### src/rtl/exec_unit.sv
// Execute stage of the 8-bit CPU: single-cycle ALU ops plus an N-cycle shift-add MUL,
// driving the register file write port (D, DA, w) and registered status flags.
module exec_unit #(
    parameter int N = 8
) (
    input  logic         clk,
    input  logic         rst,
    input  logic         start,
    input  logic [3:0]   op,
    input  logic [2:0]   dest,
    input  logic [N-1:0] A,
    input  logic [N-1:0] B,
    output logic         ready,
    output logic         done,
    output logic         w,
    output logic [2:0]   DA,
    output logic [N-1:0] D,
    output logic         Z,
    output logic         N_f,
    output logic         C,
    output logic         V
);

    localparam logic [1:0] S_IDLE = 2'd0;
    localparam logic [1:0] S_MUL  = 2'd1;
    localparam logic [1:0] S_DONE = 2'd2;

    localparam logic [3:0] OP_ADD = 4'd0;
    localparam logic [3:0] OP_SUB = 4'd1;
    localparam logic [3:0] OP_AND = 4'd2;
    localparam logic [3:0] OP_OR  = 4'd3;
    localparam logic [3:0] OP_XOR = 4'd4;
    localparam logic [3:0] OP_NOT = 4'd5;
    localparam logic [3:0] OP_SHL = 4'd6;
    localparam logic [3:0] OP_SHR = 4'd7;
    localparam logic [3:0] OP_MOV = 4'd8;
    localparam logic [3:0] OP_MUL = 4'd9;
    localparam logic [3:0] OP_INC = 4'd10;
    localparam logic [3:0] OP_DEC = 4'd11;

    localparam int CW = (N > 1) ? $clog2(N) : 1;

    logic [1:0]     state;
    logic           legal_q;
    logic [2:0]     dest_q;
    logic [CW-1:0]  cnt;
    logic [2*N-1:0] acc;
    logic [2*N-1:0] mcand;
    logic [N-1:0]   mplier;
    logic [2*N-1:0] acc_nxt;

    logic [N:0]     ext;
    logic [N-1:0]   alu_res;
    logic           alu_c;
    logic           alu_v;
    logic           alu_legal;

    // Single-cycle ops are evaluated straight off the operand buses so the
    // result lands on the accept edge.
    always_comb begin
        ext       = '0;
        alu_res   = '0;
        alu_c     = 1'b0;
        alu_v     = 1'b0;
        alu_legal = 1'b1;
        case (op)
            OP_ADD: begin
                ext     = {1'b0, A} + {1'b0, B};
                alu_res = ext[N-1:0];
                alu_c   = ext[N];
                alu_v   = (A[N-1] == B[N-1]) && (alu_res[N-1] != A[N-1]);
            end
            OP_SUB: begin
                ext     = {1'b0, A} - {1'b0, B};
                alu_res = ext[N-1:0];
                alu_c   = ext[N];
                alu_v   = (A[N-1] != B[N-1]) && (alu_res[N-1] != A[N-1]);
            end
            OP_AND: alu_res = A & B;
            OP_OR:  alu_res = A | B;
            OP_XOR: alu_res = A ^ B;
            OP_NOT: alu_res = ~A;
            OP_SHL: begin
                alu_res = {A[N-2:0], 1'b0};
                alu_c   = A[N-1];
            end
            OP_SHR: begin
                alu_res = {1'b0, A[N-1:1]};
                alu_c   = A[0];
            end
            OP_MOV: alu_res = A;
            OP_MUL: alu_res = '0;
            OP_INC: begin
                ext     = {1'b0, A} + (N+1)'(1);
                alu_res = ext[N-1:0];
                alu_c   = ext[N];
                alu_v   = ~A[N-1] & alu_res[N-1];
            end
            OP_DEC: begin
                ext     = {1'b0, A} - (N+1)'(1);
                alu_res = ext[N-1:0];
                alu_c   = ext[N];
                alu_v   = A[N-1] & ~alu_res[N-1];
            end
            default: alu_legal = 1'b0;
        endcase
    end

    assign acc_nxt = acc + (mplier[0] ? mcand : '0);

    always_ff @(posedge clk or negedge rst) begin
        if (!rst) begin
            state   <= S_IDLE;
            legal_q <= 1'b0;
            dest_q  <= '0;
            cnt     <= '0;
            acc     <= '0;
            mcand   <= '0;
            mplier  <= '0;
            D       <= '0;
            DA      <= '0;
            Z       <= 1'b0;
            N_f     <= 1'b0;
            C       <= 1'b0;
            V       <= 1'b0;
        end else begin
            case (state)
                S_IDLE: if (start) begin
                    dest_q <= dest;
                    if (op == OP_MUL) begin
                        state   <= S_MUL;
                        legal_q <= 1'b1;
                        acc     <= '0;
                        mcand   <= {{N{1'b0}}, A};
                        mplier  <= B;
                        cnt     <= '0;
                    end else begin
                        state   <= S_DONE;
                        legal_q <= alu_legal;
                        if (alu_legal) begin
                            D   <= alu_res;
                            DA  <= dest;
                            Z   <= (alu_res == '0);
                            N_f <= alu_res[N-1];
                            C   <= alu_c;
                            V   <= alu_v;
                        end
                    end
                end
                S_MUL: begin
                    acc    <= acc_nxt;
                    mcand  <= mcand << 1;
                    mplier <= mplier >> 1;
                    cnt    <= cnt + 1'b1;
                    if (cnt == CW'(N-1)) begin
                        state <= S_DONE;
                        D     <= acc_nxt[N-1:0];
                        DA    <= dest_q;
                        Z     <= (acc_nxt[N-1:0] == '0);
                        N_f   <= acc_nxt[N-1];
                        C     <= |acc_nxt[2*N-1:N];
                        V     <= 1'b0;
                    end
                end
                S_DONE:  state <= S_IDLE;
                default: state <= S_IDLE;
            endcase
        end
    end

    assign ready = (state == S_IDLE);
    assign done  = (state == S_DONE);
    assign w     = done & legal_q;

endmodule

### config.mk
export PLATFORM = ihp-sg13g2
export DESIGN_NAME = exec_unit
export DESIGN_NICKNAME = d
export VERILOG_FILES = /design/src/rtl/exec_unit.sv
export SDC_FILE = /design/constraint.sdc
export NUM_CORES = 1
export LEC_CHECK = 0
export BUFFER_PORTS_ARGS = -buffer_cell sg13g2_buf_4
export CORE_MARGIN = 25
export CORE_UTILIZATION = 30
export DETAILED_ROUTE_END_ITERATION = 8
export PLACE_DENSITY = 0.42
export REMOVE_ABC_BUFFERS = 1
export SYNTH_ARGS = -nofsm -noshare
export SYNTH_HDL_FRONTEND = slang
export SYNTH_SLANG_ARGS = --single-unit
### constraint.sdc
create_clock -name clk -period 2.6 [get_ports clk]
set_input_delay 0.52 -clock clk [delete_from_list [all_inputs] [get_ports clk]]
set_output_delay 0.52 -clock clk [all_outputs]
set_load 0.05 [all_outputs]
# ---- Yosys cells after proc, flatten, opt, wreduce, memory -nomap -nowiden
# Cells that the tools add are included.
dict set report word_totals {
  word_cells 116
  output_inout_bits 18
  input_bits 26
  reg_bits 64
}
dict set report op_classes {
  muxes 52
  n_bitwise 9
  add_sub_neg 6
  n_reduce_logical 13
  n_eq_ne 23
}
# op n
set op_table {}
lappend op_table {{$pmux 8 s11} 1}
lappend op_table {{$mux 16} 5}
lappend op_table {{$pmux 16 s2} 2}
lappend op_table {{$mux 8} 6}
lappend op_table {{$pmux 8 s2} 2}
lappend op_table {{$mux 1} 18}
lappend op_table {{$mux 3} 6}
lappend op_table {{$add 16x16->16} 1}
lappend op_table {{$eq 4x3->1 const B} 4}
lappend op_table {{$eq 4x4->1 const B} 4}
lappend op_table {{$logic_not 8->1} 2}
lappend op_table {{$pmux 3 s2} 2}
lappend op_table {{$reduce_or 12->1} 1}
lappend op_table {{$add 8x1->9 const B} 1}
lappend op_table {{$add 8x8->9} 1}
lappend op_table {{$sub 8x1->9 const B} 1}
lappend op_table {{$sub 8x8->9} 1}
lappend op_table {{$and 8x8->8} 1}
lappend op_table {{$eq 4x2->1 const B} 2}
lappend op_table {{$not 8->8} 1}
lappend op_table {{$or 8x8->8} 1}
lappend op_table {{$pmux 1 s2} 4}
lappend op_table {{$reduce_or 8->1} 1}
lappend op_table {{$xor 8x8->8} 1}
lappend op_table {{22 further kinds} 34}

# ---- Longest topological paths before layout
# Gate-level depths: netlist (run 1).
dict set report depth {
  depth_word 8
  mapped_depth 13
  mapped_depth_nobuf 10
}

# ---- Least setup slack after synthesis (run 1)
# OpenSTA, ideal clock, no wires.
dict set report synth_timing {
  path_kind {input port to flip-flop}
  startpoint {input A[2]}
  endpoint {register Z}
  required_time_ns 2.478
  setup_time_ns 0.122
  setup_slack_ns 0.572
  stages 12
  t_arrival_ns 1.907
  n_path_buf 3
  path_cell_list {buf_1 -> and3_2 -> buf_1 -> and4_1 -> buf_1 -> nand3_1 -> a22oi_1 -> nor2_1 -> nor4_1 -> nand4_1 -> or4_1 -> nand3_1}
}
dict set report synth_between {
  elab_chain_cells 7
  word_cells_on_any_way 14
  classes_between {4 x add/sub; 5 x mux; 4 x bitwise; 1 x reduce/logical}
}
# element line_no
set synth_rtl {}
lappend synth_rtl {{from (decl)} 11} ;# input logic [N-1:0] A,
lappend synth_rtl {{$sub 8x1->9, or another cell as far along} 100} ;# ext = {1'b0, A} - (N+1)'(1);
lappend synth_rtl {{$pmux 8 s11 *} 66} ;# case (op)
lappend synth_rtl {{$logic_not 8->1 *} 143} ;# Z <= (alu_res == '0);
lappend synth_rtl {{$mux 1 *} 140} ;# if (alu_legal) begin
lappend synth_rtl {{$mux 1 *} 130} ;# if (op == OP_MUL) begin
lappend synth_rtl {{$mux 1 *} 128} ;# S_IDLE: if (start) begin
lappend synth_rtl {{$pmux 1 s2 *} 127} ;# case (state)
lappend synth_rtl {{to (signal assigned)} 143}
lappend synth_rtl {{to (signal assigned)} 159} ;# Z <= (acc_nxt[N-1:0] == '0);
lappend synth_rtl {{to (decl)} 18} ;# output logic Z,
# Every way passes the cells marked *; elsewhere a longest branch is shown, timed or not. The select of a mux whose other input is x is not followed.
# A chain may end at the register's enable or synchronous reset.

# ---- Worst setup path after layout (run 1)
dict set report layout_timing {
  startpoint {register mcand[1]}
  endpoint {register C}
}
dict set report layout_between {
  elab_chain_cells 5
}
# element line_no
set layout_rtl {}
lappend layout_rtl {{from (decl)} 48} ;# logic [2*N-1:0] mcand;
lappend layout_rtl {{from (signal assigned)} 134} ;# mcand <= {{N{1'b0}}, A};
lappend layout_rtl {{from (signal assigned)} 152} ;# mcand <= mcand << 1;
lappend layout_rtl {{$mux 16} 109} ;# assign acc_nxt = acc + (mplier[0] ? mcand : '0);
lappend layout_rtl {{$add 16x16->16} 109}
lappend layout_rtl {{$reduce_or 8->1} 161} ;# C <= |acc_nxt[2*N-1:N];
lappend layout_rtl {{$mux 1} 155} ;# if (cnt == CW'(N-1)) begin
lappend layout_rtl {{$pmux 1 s2} 127}
lappend layout_rtl {{to (signal assigned)} 145} ;# C <= alu_c;
lappend layout_rtl {{to (signal assigned)} 161}
lappend layout_rtl {{to (decl)} 20} ;# output logic C,
# Every way passes these cells. The select of a mux whose other input is x is not followed.

==> results of run 1 <==
==> cells in the final DEF (no fill, tap or decap), drive strengths merged, types with 7 or more instances in the layout <==
cell type,count
a21o,25
a22oi,28
nor2,81
and2,31
nor3,21
xor2,13
a21oi,83
inv,46
o21ai,97
or2,10
nand4,19
xnor2,27
nand2,104
and3,9
dfrbpq,63
nand3,40
buf,153
nand2b,18
nor4,7
a221oi,19
mux2,13
nor2b,17
or4,8
==> worst max path at each step <==
stage,endpoint,slack (ns),depth (start not counted)
final,C,0.46,11
after global routing,C,0.30,11
after CTS,C,0.51,11
after detailed placement,Z,0.34,11
after global placement,Z,0.30,11
after floorplan,Z,0.71,10
==> cell type report <==
cell class | instances | area (um2)
fillers | 2505 | 24200
multi-input cells | 682 | 6640
flip-flops and latches | 63 | 3090
repair buffers | 136 | 1320
clock buffers | 17 | 749
inverters | 45 | 250
clock inverters | 1 | 5.44
==> power by group through the flow <==
stage | clock (mW) | combinational [mW] | sequential (mW)
finish | 1.30 | 1.42 | 2.01
global route | 1.37 | 1.59 | 2.05
CTS | 1.33 | 1.44 | 2.01
detailed placement | 0 | 1.43 | 2.02
global placement | 0 | 1.44 | 2.03
floorplan | 0 | 0.818 | 2.09
==> metrics by stage <==
step                util, %  hold slack [ns]  worst slack (ns)
floorplan                 -            0.262             0.709
global placement       31.2            0.272             0.298
detailed placement     31.2            0.276             0.337
CTS                    33.3            0.285             0.513
global route           33.3            0.292             0.301
finish                 33.3            0.281             0.464
==> state kept, by name, summed over array words and instances (netlist names) <==
signal,flops
D,8
DA,3
state,2
C,1
legal_q,1
Z,1
dest_q,3
mplier,8
mcand,16
V,1
cnt,3
acc,16
==> per-layer routing <==
layer | part of all wire, % | GRT usage (%) | vias to the layer above
Metal2 | 52 | 15.9 | 2896
Metal1 | - | - | 3208
Metal3 | 45 | 10.6 | 111
Metal4 | 2.1 | 0 | 0
Metal5 | 0 | 0 | -
==> critical path: stages, from the launching register on <==
cell	delay, ns
dfrbpq_1	0.27
nand4_1	0.13
and4_1	0.13
a221oi_1	0.20
buf_1	0.17
o21ai_1	0.13
and4_1	0.15
or2_2	0.15
a221oi_1	0.29
xnor2_1	0.12
nor4_1	0.16
a221oi_1	0.11
==> synthesized netlist by cell type, types with 2 or more instances <==
library cell	instances	share of area, %
a21o_1	24	2.8
a21oi_1	81	6.6
a21oi_2	2	0.26
a221oi_1	19	2.5
a22oi_1	28	2.7
and2_1	30	2.5
and3_1	5	0.57
and3_2	4	0.46
and4_1	5	0.66
buf_1	76	5.0
buf_16	7	2.9
buf_2	9	0.74
buf_4	4	0.52
buf_8	4	0.85
dfrbpq_1	63	28
inv_1	42	2.1
inv_2	3	0.20
mux2_1	13	2.1
nand2_1	104	6.8
nand2b_1	18	1.5
nand3_1	40	3.3
nand3b_1	5	0.57
nand4_1	19	1.9
nor2_1	81	5.3
nor2b_1	17	1.4
nor3_1	21	1.7
nor4_1	6	0.59
o21ai_1	97	7.9
or2_1	9	0.74
or3_1	2	0.23
or4_1	8	1.0
xnor2_1	27	3.5
xor2_1	13	1.7
==> cell families after synthesis <==
group | share of synthesized area (%)
xor+xnor | 5.24
flops | 27.9
buf+inv | 12.2
simple gates | 29.6
compound gates | 23.0
mux | 2.13
==> run_summary.xml, run 1 <==
<?xml version="1.0" encoding="UTF-8"?>
<metrics>
  <group name="outcome">
    <metric name="status" unit="">finished with violations</metric>
    <metric name="failing_checks" unit="">max-fanout violations</metric>
  </group>
  <group name="synth">
    <metric name="ys_seq_elements" unit="">63</metric>
    <metric name="yosysSeqAreaShare" unit="%">27.9</metric>
    <metric name="synthesis.yosys.warnings" unit="">1</metric>
    <metric name="synth_area" unit="um2">11100</metric>
    <metric name="syn-instance-count" unit="">890</metric>
    <metric name="postSynth.topFlopCell" unit="">dfrbpq_1</metric>
    <metric name="synth_area_per_cell" unit="um2">12.4</metric>
    <metric name="synth_cell_type_count" unit="">37</metric>
  </group>
  <group name="power">
    <metric name="combinational_group_share_of_total_power" unit="%">30.1</metric>
    <metric name="pwr-share-seq" unit="%">42.5</metric>
    <metric name="switching_power" unit="mW">1.48</metric>
    <metric name="total_power" unit="mW">4.73</metric>
    <metric name="power-per-cell-area" unit="nW/um2">393</metric>
    <metric name="p_int" unit="mW">3.25</metric>
    <metric name="share_clk_of_total_power" unit="%">27.4</metric>
    <metric name="static-leakage-power" unit="nW">1550</metric>
    <metric name="power.switching_fraction" unit="%">31.3</metric>
    <metric name="power.ir.vdd_worst" unit="mV">36.6</metric>
  </group>
  <group name="routing">
    <metric name="num_vias" unit="">6215</metric>
    <metric name="drc" unit="">0</metric>
    <metric name="antenna_left" unit="">0</metric>
    <metric name="finalWirelength" unit="um">27900</metric>
    <metric name="drt-vias-per-instance" unit="">6.58</metric>
    <metric name="detailedRoute.firstPassIterationCount" unit="">5</metric>
    <metric name="metal3WireLength" unit="um">12700</metric>
    <metric name="route.layer.metal2.wl" unit="um">14600</metric>
    <metric name="detail_route.wl_per_cell" unit="um">29.6</metric>
    <metric name="drtIter0Drc" unit="">365</metric>
    <metric name="metal4_wirelength" unit="um">592</metric>
  </group>
  <group name="placed_design">
    <metric name="hpwlAfterDp" unit="um">22600</metric>
    <metric name="port_buffers" unit="">43</metric>
    <metric name="gp_routability_congestion" unit="">0.496</metric>
    <metric name="post_dp_cell_area" unit="um2">11300</metric>
    <metric name="placed_cells" unit="">926</metric>
  </group>
  <group name="final_layout">
    <metric name="post-route-cell-area" unit="um2">12000</metric>
    <metric name="nets" unit="">971</metric>
    <metric name="insertedDiodeCount" unit="">0</metric>
    <metric name="areaGrowthSynthToFinish" unit="%">8.75</metric>
    <metric name="final_layout_size_suffix_gt1_share" unit="%">8.47</metric>
    <metric name="final_cell_count_no_fill" unit="">944</metric>
  </group>
  <group name="global_routing">
    <metric name="grtUsageTotal" unit="%">6.47</metric>
    <metric name="grt_antenna_before_repair" unit="">0</metric>
    <metric name="grt_overflow" unit="">0</metric>
    <metric name="grt_pass1_wl" unit="um">43400</metric>
    <metric name="first_global_vias" unit="">6324</metric>
    <metric name="grt_max_degree" unit="">17</metric>
  </group>
  <group name="clock_tree">
    <metric name="clk_root_buffer_cell" unit="">buf_8</metric>
    <metric name="clock_path_buffers" unit="">2</metric>
    <metric name="clock_sinks" unit="">63</metric>
    <metric name="cts_tree" unit="">done</metric>
    <metric name="clk_latency" unit="ns">0.30</metric>
    <metric name="ctsResizeCount" unit="">0</metric>
    <metric name="tritoncts.num_buffers" unit="">17</metric>
    <metric name="cts.htree.levels" unit="">4</metric>
    <metric name="number_of_hold_buffers_added_after_cts" unit="">0</metric>
    <metric name="post-cts-setup-buffer-count" unit="">0</metric>
    <metric name="path_clk_slew" unit="ns">0.03</metric>
  </group>
  <group name="sta">
    <metric name="fin_setup_tns" unit="ns">0</metric>
    <metric name="pins_over_their_fanout_limit" unit="">1</metric>
    <metric name="worst_pin_slew" unit="ns">0.398</metric>
    <metric name="post-route-period-util" unit="%">82.2</metric>
    <metric name="rsz0062_at_grt" unit="">no</metric>
    <metric name="timing.final.hold_violations" unit="">0</metric>
    <metric name="max_freq" unit="GHz">0.468</metric>
    <metric name="finalWorstPathRequiredPeriod" unit="ns">2.14</metric>
    <metric name="finalClockSkew" unit="ns">0.0148</metric>
    <metric name="maxSlewHeadroom" unit="%">84.1</metric>
    <metric name="finalSetupViolations" unit="">0</metric>
    <metric name="timing.final.max_slew_violations" unit="">0</metric>
  </group>
  <group name="setup_path">
    <metric name="crit_path_max_fanout" unit="">8</metric>
    <metric name="critPathLaunch" unit="">mcand[1]</metric>
    <metric name="worst_r2r_path_depth" unit="">11</metric>
    <metric name="rr_startpoint" unit="">mcand[1]</metric>
    <metric name="worst-r2r-setup-slack" unit="ns">0.46</metric>
    <metric name="start_kind" unit="">register</metric>
    <metric name="setup.worst_path.class" unit="">reg2reg</metric>
    <metric name="worstPathRequired" unit="ns">2.76</metric>
    <metric name="rr_endpoint" unit="">C</metric>
    <metric name="endpoint_kind" unit="">register</metric>
    <metric name="arrival_time_at_the_worst_endpoint" unit="ns">2.30</metric>
  </group>
  <group name="die">
    <metric name="die_h" unit="um">242</metric>
    <metric name="rows" unit="">50</metric>
    <metric name="top_level_pins" unit="">44</metric>
    <metric name="die_width" unit="um">242</metric>
    <metric name="area_of_the_die" unit="um2">58600</metric>
    <metric name="starting_density_of_the_core" unit="%">30.6</metric>
    <metric name="core_area" unit="um2">36200</metric>
    <metric name="well_tap_count" unit="">0</metric>
  </group>
  <group name="job">
    <metric name="max_cap_violations" unit="">0</metric>
  </group>
  <group name="worst_hold_path">
    <metric name="critical_hold_path_startpoint" unit="">D[3]</metric>
    <metric name="hold-path-cell-count" unit="">2</metric>
    <metric name="min_to" unit="">D[3]</metric>
    <metric name="timing.hold.worst.class" unit="">reg2reg</metric>
  </group>
</metrics>
Note: power is estimated with default switching activity, not from simulation.
==> run 2: changes to the inputs <==
==> constraint.sdc (replaced) <==
create_clock -name clk -period 2.1 [get_ports clk]
set_input_delay 0.42 -clock clk [delete_from_list [all_inputs] [get_ports clk]]
set_output_delay 0.42 -clock clk [all_outputs]
set_load 0.05 [all_outputs]
==> run 2 against run 1 <==
Compared with the run above: the flow still finishes with violations (max-fanout violations); count of clock-buffer cells in the layout stayed put; final area grew 3.9%; non-clock buffer count is 59 higher; utilization increased by 1.3 points; worst setup slack got worse by 0.35 ns; clock skew fell by 0.0043 ns; worst hold slack better by 0.00077 ns; maximum frequency up 7.5%; sequential share of layout area is 0.96 points lower; final cell count grew 6.3%; largest power group unchanged; highest routed layer unchanged.
==> run_summary.xml, run 2 (synthesis gave the netlist of run 1 again) <==
<?xml version="1.0" encoding="UTF-8"?>
<metrics>
  <group name="routing">
    <metric name="drc" unit="">0</metric>
    <metric name="antenna_left" unit="">0</metric>
    <metric name="detail_route.wl_per_cell" unit="um">28.1</metric>
    <metric name="finalWirelength" unit="um">28200</metric>
    <metric name="detailedRoute.firstPassIterationCount" unit="">4</metric>
    <metric name="num_vias" unit="">6325</metric>
    <metric name="route.layer.metal2.wl" unit="um">14800</metric>
    <metric name="drtIter0Drc" unit="">356</metric>
    <metric name="metal3WireLength" unit="um">12800</metric>
    <metric name="metal4_wirelength" unit="um">621</metric>
    <metric name="drt-vias-per-instance" unit="">6.31</metric>
  </group>
  <group name="setup_path">
    <metric name="crit_path_max_fanout" unit="">6</metric>
    <metric name="arrival_time_at_the_worst_endpoint" unit="ns">2.15</metric>
    <metric name="setup.worst_path.class" unit="">reg2reg</metric>
    <metric name="start_kind" unit="">register</metric>
    <metric name="worstPathRequired" unit="ns">2.26</metric>
    <metric name="critPathLaunch" unit="">acc[0]</metric>
    <metric name="rr_startpoint" unit="">acc[0]</metric>
    <metric name="endpoint_kind" unit="">register</metric>
  </group>
  <group name="die">
    <metric name="well_tap_count" unit="">0</metric>
    <metric name="core_area" unit="um2">36200</metric>
    <metric name="top_level_pins" unit="">44</metric>
    <metric name="rows" unit="">50</metric>
    <metric name="die_width" unit="um">242</metric>
    <metric name="die_h" unit="um">242</metric>
    <metric name="area_of_the_die" unit="um2">58600</metric>
    <metric name="starting_density_of_the_core" unit="%">30.6</metric>
  </group>
  <group name="sta">
    <metric name="post-route-period-util" unit="%">94.6</metric>
    <metric name="finalClockSkew" unit="ns">0.0105</metric>
    <metric name="finalSetupViolations" unit="">0</metric>
    <metric name="max_freq" unit="GHz">0.503</metric>
    <metric name="worst_pin_slew" unit="ns">0.380</metric>
    <metric name="finalWorstPathRequiredPeriod" unit="ns">1.99</metric>
    <metric name="maxSlewHeadroom" unit="%">84.9</metric>
    <metric name="timing.final.hold_violations" unit="">0</metric>
    <metric name="fin_setup_tns" unit="ns">0</metric>
    <metric name="timing.final.max_slew_violations" unit="">0</metric>
    <metric name="pins_over_their_fanout_limit" unit="">1</metric>
  </group>
  <group name="placed_design">
    <metric name="hpwlAfterDp" unit="um">23100</metric>
    <metric name="gp_routability_congestion" unit="">0.502</metric>
    <metric name="post_dp_cell_area" unit="um2">11700</metric>
    <metric name="port_buffers" unit="">43</metric>
  </group>
  <group name="power">
    <metric name="combinational_group_share_of_total_power" unit="%">32.0</metric>
    <metric name="power.switching_fraction" unit="%">31.2</metric>
    <metric name="share_clk_of_total_power" unit="%">26.8</metric>
    <metric name="power.ir.vdd_worst" unit="mV">7.89</metric>
    <metric name="static-leakage-power" unit="nW">1530</metric>
    <metric name="p_int" unit="mW">4.10</metric>
    <metric name="power-per-cell-area" unit="nW/um2">476</metric>
    <metric name="pwr-share-seq" unit="%">41.2</metric>
    <metric name="switching_power" unit="mW">1.86</metric>
  </group>
  <group name="clock_tree">
    <metric name="cts.htree.levels" unit="">4</metric>
    <metric name="clk_latency" unit="ns">0.30</metric>
    <metric name="clock_path_buffers" unit="">2</metric>
    <metric name="clk_root_buffer_cell" unit="">buf_8</metric>
    <metric name="path_clk_slew" unit="ns">0.03</metric>
    <metric name="number_of_hold_buffers_added_after_cts" unit="">0</metric>
    <metric name="clock_sinks" unit="">63</metric>
    <metric name="tritoncts.num_buffers" unit="">17</metric>
    <metric name="cts_tree" unit="">done</metric>
  </group>
  <group name="final_layout">
    <metric name="nets" unit="">1030</metric>
    <metric name="insertedDiodeCount" unit="">0</metric>
    <metric name="final_layout_size_suffix_gt1_share" unit="%">8.87</metric>
    <metric name="largest_registers" unit="">acc (16), mcand (16)</metric>
    <metric name="post-route-cell-area" unit="um2">12500</metric>
    <metric name="layout.filler_cells" unit="">2488</metric>
    <metric name="areaGrowthSynthToFinish" unit="%">13.0</metric>
    <metric name="layout.cells.most_common" unit="">buf_1</metric>
    <metric name="layout_common_cells" unit="">buf_1, nand2_1, o21ai_1</metric>
  </group>
  <group name="job">
    <metric name="max_cap_violations" unit="">0</metric>
  </group>
  <group name="global_routing">
    <metric name="grtUsageTotal" unit="%">6.49</metric>
    <metric name="first_global_vias" unit="">6533</metric>
    <metric name="grt_overflow" unit="">0</metric>
    <metric name="grt_max_degree" unit="">17</metric>
    <metric name="grt_pass1_wl" unit="um">43800</metric>
    <metric name="grt_antenna_before_repair" unit="">0</metric>
  </group>
  <group name="worst_hold_path">
    <metric name="timing.hold.worst.class" unit="">reg2reg</metric>
    <metric name="critical_hold_path_startpoint" unit="">mplier[3]</metric>
  </group>
  <group name="outcome">
    <metric name="failing_checks" unit="">max-fanout violations</metric>
    <metric name="status" unit="">finished with violations</metric>
  </group>
</metrics>
## run 2: cell count changes in the layout (fill, tap and decap cells not counted)
| cell | previous run | this run |
|---|---|---|
| nor3_2 | 0 | 1 |
| buf_4 | 44 | 47 |
| buf_2 | 6 | 11 |
| buf_1 | 86 | 137 |
| nor3_1 | 21 | 20 |
## run 2: critical path: stages, from the launching register on
cell and delay, ns:
dfrbpq_1 0.22, nand4_1 0.14, and4_1 0.12, a221oi_1 0.14, buf_2 0.11, buf_1 0.11, o21ai_1 0.11, and4_1 0.13
or2_2 0.14, a221oi_1 0.25, buf_1 0.13, buf_1 0.08, a21oi_1 0.06, o21ai_1 0.10
## run 2: metrics by stage
stage                     setup WS [ns]  hold slack, ns  power, mW  cells  utilization, %
after floorplan                   0.259           0.262       3.59    790               -
after global placement           0.0666           0.276       4.38    980            32.3
after detailed placement         0.0499           0.276       4.36    980            32.3
after CTS                        0.0785           0.285       5.99    998            34.4
after global routing           -0.00923           0.291       6.34   1003            34.6
final                             0.113           0.282       5.96   1003            34.6
## run 2: final timing paths
kind,end,slack [ns],depth (start not counted)
hold reg to reg,mplier[3],0.28,2
setup reg to reg,acc[12],0.11,13
setup / recovery,acc[12],0.11,13
max in group asynchronous,cnt[2],1.22,4
min in group asynchronous,acc[7],0.35,1
hold / removal,mplier[3],0.28,2
## run 2: layer usage
layer	vias up	part of all wire, %	global-route usage, %
Metal4	0	2.2	0
Metal2	2914	52	15.9
Metal1	3324	-	-
Metal5	-	0	0
Metal3	87	45	10.6
## run 2: layout make-up
class | count | area [um2] | area share [%]
Clock buffer | 17 | 749 | 5.99
Clock inverter | 1 | 5.44 | 0.0435
Inverter | 45 | 250 | 2.00
Multi-Input combinational cell | 682 | 6640 | 53.1
Sequential cell | 63 | 3090 | 24.7
Timing Repair Buffer | 195 | 1780 | 14.2
## run 2: timing repair
item	in CTS	in global routing
resized for setup	0	2
endpoints found under the hold margin	0	0
setup buffers	0	5
setup endpoints to repair	0	1
## run 2: power groups by stage
| stage | Combinational [mW] | Clock [mW] | Sequential, mW |
|---|---|---|---|
| 2_1_floorplan | 1.01 | 0 | 2.58 |
| 3_3_place_gp | 1.90 | 0 | 2.47 |
| 3_5_place_dp | 1.89 | 0 | 2.47 |
| 4_1_cts | 1.90 | 1.63 | 2.46 |
| 5_1_grt | 2.14 | 1.69 | 2.51 |
| 6_report | 1.91 | 1.60 | 2.45 |
